[src/rtl/dst4x4_fwd.sv]
// rtl/dst4x4_fwd.sv - sequential forward 4x4 DST-VII engine, column pass then row pass
module dst4x4_fwd #(
    parameter int IN_W   = 9,
    parameter int MID_W  = 16,
    parameter int OUT_W  = 24,
    parameter int SHIFT1 = 1
) (
    input  logic                              clk_i,
    input  logic                              rst_i,
    input  logic                              in_valid_i,
    output logic                              in_ready_o,
    input  logic [0:3][0:3][IN_W-1:0]         in_block_i,
    output logic                              out_valid_o,
    input  logic                              out_ready_i,
    output logic [0:3][0:3][OUT_W-1:0]        out_block_o
);

    localparam int SUM1_W = IN_W + 8;
    localparam logic signed [SUM1_W-1:0] RND1 = SUM1_W'(1) << (SHIFT1 - 1);

    typedef enum logic [1:0] {IDLE, PASS1, PASS2, DONE} state_t;

    state_t                    state_q, state_d;
    logic [1:0]                cnt_q, cnt_d;
    logic signed [IN_W-1:0]    x_q [4][4];
    logic signed [MID_W-1:0]   t_q [4][4];
    logic [0:3][0:3][OUT_W-1:0] y_q;

    logic signed [SUM1_W-1:0]  acc1 [4];
    logic signed [MID_W-1:0]   t_col [4];
    logic signed [OUT_W-1:0]   acc2 [4];

    // Integer DST-VII basis, k selects the basis function (row of M)
    function automatic logic signed [7:0] m_coef(input logic [1:0] k, input logic [1:0] n);
        case ({k, n})
            4'h0:    return 8'sd29;
            4'h1:    return 8'sd55;
            4'h2:    return 8'sd74;
            4'h3:    return 8'sd84;
            4'h4:    return 8'sd74;
            4'h5:    return 8'sd74;
            4'h6:    return 8'sd0;
            4'h7:    return -8'sd74;
            4'h8:    return 8'sd84;
            4'h9:    return -8'sd29;
            4'hA:    return -8'sd74;
            4'hB:    return 8'sd55;
            4'hC:    return 8'sd55;
            4'hD:    return -8'sd84;
            4'hE:    return 8'sd74;
            default: return -8'sd29;
        endcase
    endfunction

    // Pass 1: transform column cnt of X, round and shift into the intermediate width
    always_comb begin
        for (int k = 0; k < 4; k++) begin
            acc1[k] = RND1;
            for (int n = 0; n < 4; n++) begin
                acc1[k] = acc1[k] + SUM1_W'(x_q[n][cnt_q]) * SUM1_W'(m_coef(2'(k), 2'(n)));
            end
            t_col[k] = MID_W'(acc1[k] >>> SHIFT1);
        end
    end

    // Pass 2: transform row cnt of T exactly, no rounding
    always_comb begin
        for (int k = 0; k < 4; k++) begin
            acc2[k] = '0;
            for (int n = 0; n < 4; n++) begin
                acc2[k] = acc2[k] + OUT_W'(t_q[cnt_q][n]) * OUT_W'(m_coef(2'(k), 2'(n)));
            end
        end
    end

    // Next state, pass counter and handshake outputs decoded from the state register
    always_comb begin
        state_d     = state_q;
        cnt_d       = cnt_q;
        in_ready_o  = 1'b0;
        out_valid_o = 1'b0;
        case (state_q)
            IDLE: begin
                in_ready_o = !rst_i;
                if (in_valid_i) begin
                    state_d = PASS1;
                    cnt_d   = 2'd0;
                end
            end
            PASS1: begin
                cnt_d = cnt_q + 2'd1;
                if (cnt_q == 2'd3) begin
                    state_d = PASS2;
                    cnt_d   = 2'd0;
                end
            end
            PASS2: begin
                cnt_d = cnt_q + 2'd1;
                if (cnt_q == 2'd3) begin
                    state_d = DONE;
                    cnt_d   = 2'd0;
                end
            end
            default: begin
                out_valid_o = 1'b1;
                if (out_ready_i) begin
                    state_d = IDLE;
                end
            end
        endcase
    end

    // State, input capture, intermediate and result registers
    always_ff @(posedge clk_i) begin
        if (rst_i) begin
            state_q <= IDLE;
            cnt_q   <= 2'd0;
            y_q     <= '0;
            for (int r = 0; r < 4; r++) begin
                for (int c = 0; c < 4; c++) begin
                    x_q[r][c] <= '0;
                    t_q[r][c] <= '0;
                end
            end
        end else begin
            state_q <= state_d;
            cnt_q   <= cnt_d;
            if (state_q == IDLE && in_valid_i) begin
                for (int r = 0; r < 4; r++) begin
                    for (int c = 0; c < 4; c++) begin
                        x_q[r][c] <= $signed(in_block_i[r][c]);
                    end
                end
            end
            if (state_q == PASS1) begin
                for (int k = 0; k < 4; k++) begin
                    t_q[k][cnt_q] <= t_col[k];
                end
            end
            if (state_q == PASS2) begin
                for (int k = 0; k < 4; k++) begin
                    y_q[cnt_q][k] <= acc2[k];
                end
            end
        end
    end

    assign out_block_o = y_q;

endmodule

[config.mk]
export PLATFORM = asap7
export DESIGN_NAME = dst4x4_fwd
export DESIGN_NICKNAME = d
export VERILOG_FILES = /design/src/rtl/dst4x4_fwd.sv
export SDC_FILE = /design/constraint.sdc
export NUM_CORES = 2
export LEC_CHECK = 0
export BUFFER_PORTS_ARGS = -buffer_cell BUFx2_ASAP7_75t_R
export CAP_MARGIN = 30
export CORE_MARGIN = 3
export CORE_UTILIZATION = 40
export CORNER = WC
export DETAILED_ROUTE_END_ITERATION = 10
export GPL_ROUTABILITY_DRIVEN = 0
export MAX_ROUTING_LAYER = M5
export PLACE_DENSITY = 0.56
export SLEW_MARGIN = 10
export SYNTH_ARGS = -nofsm -noshare
export SYNTH_HDL_FRONTEND = slang
export SYNTH_SLANG_ARGS = --single-unit
[constraint.sdc]
# times in ps, capacitances in fF
create_clock -name clk_i -period 2690 [get_ports clk_i]
set_input_delay 0 -clock clk_i [delete_from_list [all_inputs] [get_ports clk_i]]
set_output_delay 0 -clock clk_i [all_outputs]
set_load 5 [all_outputs]
======== After elaboration in Yosys (flattened, before gate mapping) ========
Memory sizes are Yosys's and may differ from the RTL's. A register that Yosys moved wholly into a read port is not among the register bits.
Index checks and enable logic that the tools add are counted.
word-level totals
  flip-flop bits (word level) ............. 388
  bits in writable memories ............... 400
  input port bits ......................... 148
  output and inout bits ................... 386
  logic and storage cells ................. 684
  memories ................................ 2
cells by class
  $add $sub $neg .......................... 27
  multiply operators ...................... 28
  $lt $le $gt $ge ......................... 2
  equal/unequal tests ..................... 6
  multiplexer cells ....................... 318
  bitwise logic cells ..................... 273
  reductions and logical operators ........ 10
memories
  name  words  bits a word  read ports  clocked after memory_dff  write ports  line  RTL
  t_q   4      64           1           1                         4            26    logic signed [MID_W-1:0] t_q [4][4];
  x_q   4      36           4           0                         4            25    logic signed [IN_W-1:0] x_q [4][4];
operator list
  kind                     count
  $bwmux W384              4
  $demux W96 S2            4
  $or A1 B1 Y1             272
  $mux W1                  265
  $mux W9                  24
  $mul A16 B7 Y23 const B  8
  $add A24 B24 Y24         6
  $mul A16 B6 Y22 const B  6
  $mul A9 B7 Y16 const B   8
  $add A17 B17 Y17         7
  $mux W96                 1
  $mul A9 B6 Y15 const B   6
  $bmux W9 S2              4
  $mux W72                 1
  $mux W64                 1
  $add A24 B22 Y24         2
  $mux W48                 1
  $add A17 B15 Y17         2
  $add A2 B17 Y17 const A  2
  $demux W16 S2            1
  $add A22 B23 Y24         1
  $add A23 B24 Y24         1
  $add A24 B23 Y24         1
  $mux W24                 1
  other kinds (24)         35

======== Logic depth before layout (Yosys ltp) ========
  depth after elaboration ................. 10
  depth in mapped cells ................... 48
  gate-level depth less buffers ........... 41

======== Worst setup path after synthesis ========
No wires, ideal clock.
  kind .................................... register to register
  start point ............................. register with a tool-made name
  end point ............................... register y_q (netlist bit out_block_o[334])
  setup time .............................. 30.0 ps
  arrival time ............................ 2506.2 ps
  required time ........................... 2660.0 ps
  path slack .............................. 153.8 ps
  cell stages (with the launch flop) ...... 49
  buffers on the path ..................... 9
  clock period less this slack ............ 2536.2 ps
  cell sequence ........................... DFFHQNx1 BUFx3 BUFx3 BUFx3 BUFx3 BUFx2 BUFx2 BUFx2 OA211x2 AO21x1 BUFx2 INVx1 FAx1 XOR2x2 FAx1 INVx1 OA21x2 AO21x1 [... 13 more ...] FAx1 INVx1 FAx1 INVx1 FAx1 INVx1 FAx1 AND3x1 OR3x1 AO31x2 OA31x2 OA21x2 MAJx2 MAJx2 MAJx2 AOI21x1 XNOR2x2 AOI21x1
RTL lines
  item                             line  RTL
  to (signal, indexed assignment)  142   y_q[cnt_q][k] <= acc2[k];
  to (decl)                        27    logic [0:3][0:3][OUT_W-1:0] y_q;

==> impl_summary.md <==
Outcome
The flow ran to the end, and the final reports show no timing, DRC or antenna violations.

GRT
The global routing M4 resource utilization is 2.81%. The M2 global-route usage is 24.1%. The via count of the first global-routing pass is 79900.

The layer with the highest usage after global routing is M3. The first global-routing pass estimated 51800 µm of wire. The maximum number of pins on one net before global-route repair is 98. The total routing usage reported by global routing is 14.8%. After global routing the overflow that remains totals 0. The M3 routing resource usage after global routing is 25.8%.

Clocking
The cell at the root of the clock tree is BUFx16f_ASAP7_75t_R. Buffers inserted during clock tree synthesis total 46. In this run the deepest clock path goes through 3 buffers. TritonCTS built the clock tree. Clock latency on the worst-skew pair, taken at its later pin, is 143 ps. The clock slew at the register clock pins of the worst setup and hold paths is 24 ps. The clock net in this run drives a total of 786 sinks. The H-tree generated during clock tree synthesis spans 2 levels.

Synthesis
The number of different library cells used by synthesis comes to 50. Among all flip-flop cells after synthesis, the most frequent one is DFFHQNx1_ASAP7_75t_R. In the post-synthesis netlist, the biggest area contributors are DFFHQNx1_ASAP7_75t_R, FAx1_ASAP7_75t_R, XNOR2x2_ASAP7_75t_R. Synthesis inferred 786 register bits. The combined area of all synthesized cells is 1210 µm². Summed over all instances, the cell type with the most area after synthesis is DFFHQNx1_ASAP7_75t_R.

The cell count after synthesis is 9918. The sequential fraction of the synthesis area is 19.0%. For this run, the number of Yosys warnings is 1.

Of all flip-flops after synthesis, the portion carrying an async set or reset was 0%. The area share of the leading cell type in the synthesized netlist is 19.0%. The average instance area after synthesis is 0.122 µm².

Detailed routing
The pre-antenna-repair detailed-routing pass consisted of 5 iterations. The count of nets left with antenna violations once routing finished came out at 0. The routed via count is 88200. Using the TritonRoute via totals, the vias-per-cell ratio works out to 7.92.

The DRC marker count from the first detailed-route iteration is 2359. In the routed design, unresolved DRC markers number 0. After detailed routing, the total wire length is 36300 µm. The average wire per standard cell is 3.26 µm.

Worst setup path
STA classifies the critical path startpoint as a flop. For this run, the slowest stage of the critical path takes 216 ps. The data required time of the worst path is 2802 ps.

The worst setup path is captured at a flop. The arrival time of the worst setup path is 2656 ps. The worst register-to-register path ends at out_block_o[334]. By startpoint and endpoint, the worst setup path is classified as reg2reg.

The slowest stage cell on the critical path is FAx1_ASAP7_75t_R. Counting stages on the worst path, the most repeated cell is FAx1_ASAP7_75t_R. The minimum setup slack among reg-to-reg paths is 146 ps. The maximum net fanout on the critical path is 67. Counting cells, the worst reg-to-reg path comes to 38.

STA
Derived from the worst setup path, the maximum achievable clock frequency is 0.393 GHz. The number of slew-limit violations in the final report was 0. Setup repair after global routing left no endpoint under its margin.

Adding up every negative setup slack in the final design gives 0 ps. The number of endpoints failing setup at the final stage is 0. Measured against its own limit, the worst slew margin works out to 13.7%. The final clock skew is 27.4 ps. The tightest hold path in the finished design has a slack of 22.7 ps. The final worst-path cycle share is 94.6%. The actual slew at the worst max-slew pin is 276 ps. The number of hold-slack violations in the final timing report is 0.

The final critical-path required period is 2544 ps.

Min path
The worst hold path belongs to the class in2reg. The startpoint of the tightest hold check path is in_block_i[42]. Along the worst hold path, the cell count comes to 7. The path with the worst hold slack has its endpoint at x_q[2][6].

Floorplanning
The I/O pin count is 534. The full die area is 3710 µm². The height of the chip is 60.9 µm. The initial utilization of the core area, before any placement, comes to 40.3%. The initialized floorplan defines 202 standard-cell rows. The die is 60.9 µm wide. The placeable core area is 2990 µm².

Layout
Relative to the synthesized area, the layout overhead comes to 7.05%. The antenna diode count is 0. The count of fill cells added during filler insertion is 14500. In the final layout, the multi-input gates occupy 826 µm². The net count of the finished layout is 11600. The register area is 229 µm². In the layout the commonest cells are INVx1_ASAP7_75t_R, BUFx2_ASAP7_75t_R, FAx1_ASAP7_75t_R. Cells with a size suffix above 1 make up 45.9% of the layout.

The most common cell after layout, fill and taps aside is INVx1_ASAP7_75t_R.

Placement
The number of buffer cells added on primary ports is 529. The detailed placer's ending HPWL is 28300 µm.

Flow run
The tool flagged a number of max-cap violations equal to 0.
-- worst max path at each step --
| stage | from | to | cells after the start |
|---|---|---|---|
| floorplan | flop | out_block_o[334] | 48 |
| global placement | flop | out_block_o[142] | 42 |
| detailed placement | flop | out_block_o[334] | 42 |
| CTS | flop | out_block_o[142] | 42 |
| global route | flop | out_block_o[142] | 42 |
| finish | flop | out_block_o[334] | 38 |
-- synth_stat cells (41+ instances only) --
library cell and n:
INVx1_ASAP7_75t_R 1696, BUFx2_ASAP7_75t_R 1035, FAx1_ASAP7_75t_R 981, XNOR2x2_ASAP7_75t_R 873
DFFHQNx1_ASAP7_75t_R 786, OA211x2_ASAP7_75t_R 565, AO21x1_ASAP7_75t_R 507, NAND2x1_ASAP7_75t_R 502
OA21x2_ASAP7_75t_R 409, AND2x2_ASAP7_75t_R 387, OAI21x1_ASAP7_75t_R 366, XOR2x2_ASAP7_75t_R 290
OR2x2_ASAP7_75t_R 262, MAJx2_ASAP7_75t_R 257, AND3x1_ASAP7_75t_R 187, NOR2x1_ASAP7_75t_R 183
OR3x1_ASAP7_75t_R 175, AOI21x1_ASAP7_75t_R 124, OAI22x1_ASAP7_75t_R 41
-- worst max-delay path: cells and delay by family, from the launching register on --
family	cells	cell delay (ps)
adder cells (fa/ha/maj)	10	913
AO/OA/AOI/OAI	14	626
buffers and inverters	8	459
AND/OR/NAND/NOR	4	206
flip-flops	1	140
XOR/XNOR	2	126
-- cell type report --
class	instances	share of cell area, %
Timing Repair Buffer	1586	9.14
Multi-Input combinational cell	6371	63.9
Tie cell	4	0.0135
Inverter	1704	5.79
Clock inverter	21	0.259
Tap cell	608	1.37
Sequential cell	786	17.7
Clock buffer	63	1.76
-- what timing repair did --
| item | CTS | global route |
|---|---|---|
| hold endpoints to repair | 173 | 0 |
| hold buffers | 812 | 0 |
| setup buffers | 0 | 0 |
| setup endpoints to repair | 0 | 0 |
-- registers in the layout (all words and copies together) (netlist names), named ones only --
register and cells:
x_q 144, t_q 256, out_block_o 380, cnt_q 2, state_q 2
-- stage by stage --
| stage | util (%) | cell area [µm²] | worst slack, ps | cells |
|---|---|---|---|---|
| global placement | 40.3 | 1210 | 154 | 10200 |
| CTS | 43.2 | 1290 | 154 | 11100 |
| finish | 43.2 | 1290 | 146 | 11100 |
| detailed placement | 40.3 | 1210 | 162 | 10200 |
| floorplan | - | 1210 | 154 | 9921 |
| global route | 43.2 | 1290 | 58.2 | 11100 |
-- metal layers --
layer | vias up | wire length, µm
M7 | - | 0
M6 | 0 | 0
M5 | 0 | 1040
M4 | 654 | 3660
M3 | 5727 | 19400
M2 | 51800 | 12300
M1 | 30100 | -
-- cell families after synthesis --
logic type,count (synthesis),synth area share (%)
AOI/OAI and AO/OA,2215,20.7
adders and majority gates,1238,19.4
other,1,0.00362
xor gates and xnor gates,1166,15.5
buffers and inverters,2760,12.6
and+or+nand+nor,1752,12.9
DFF,786,19.0
Power is left out: the tool's default activity adds up to more than one toggle a clock period on the data nets, which glitch-free logic cannot reach.
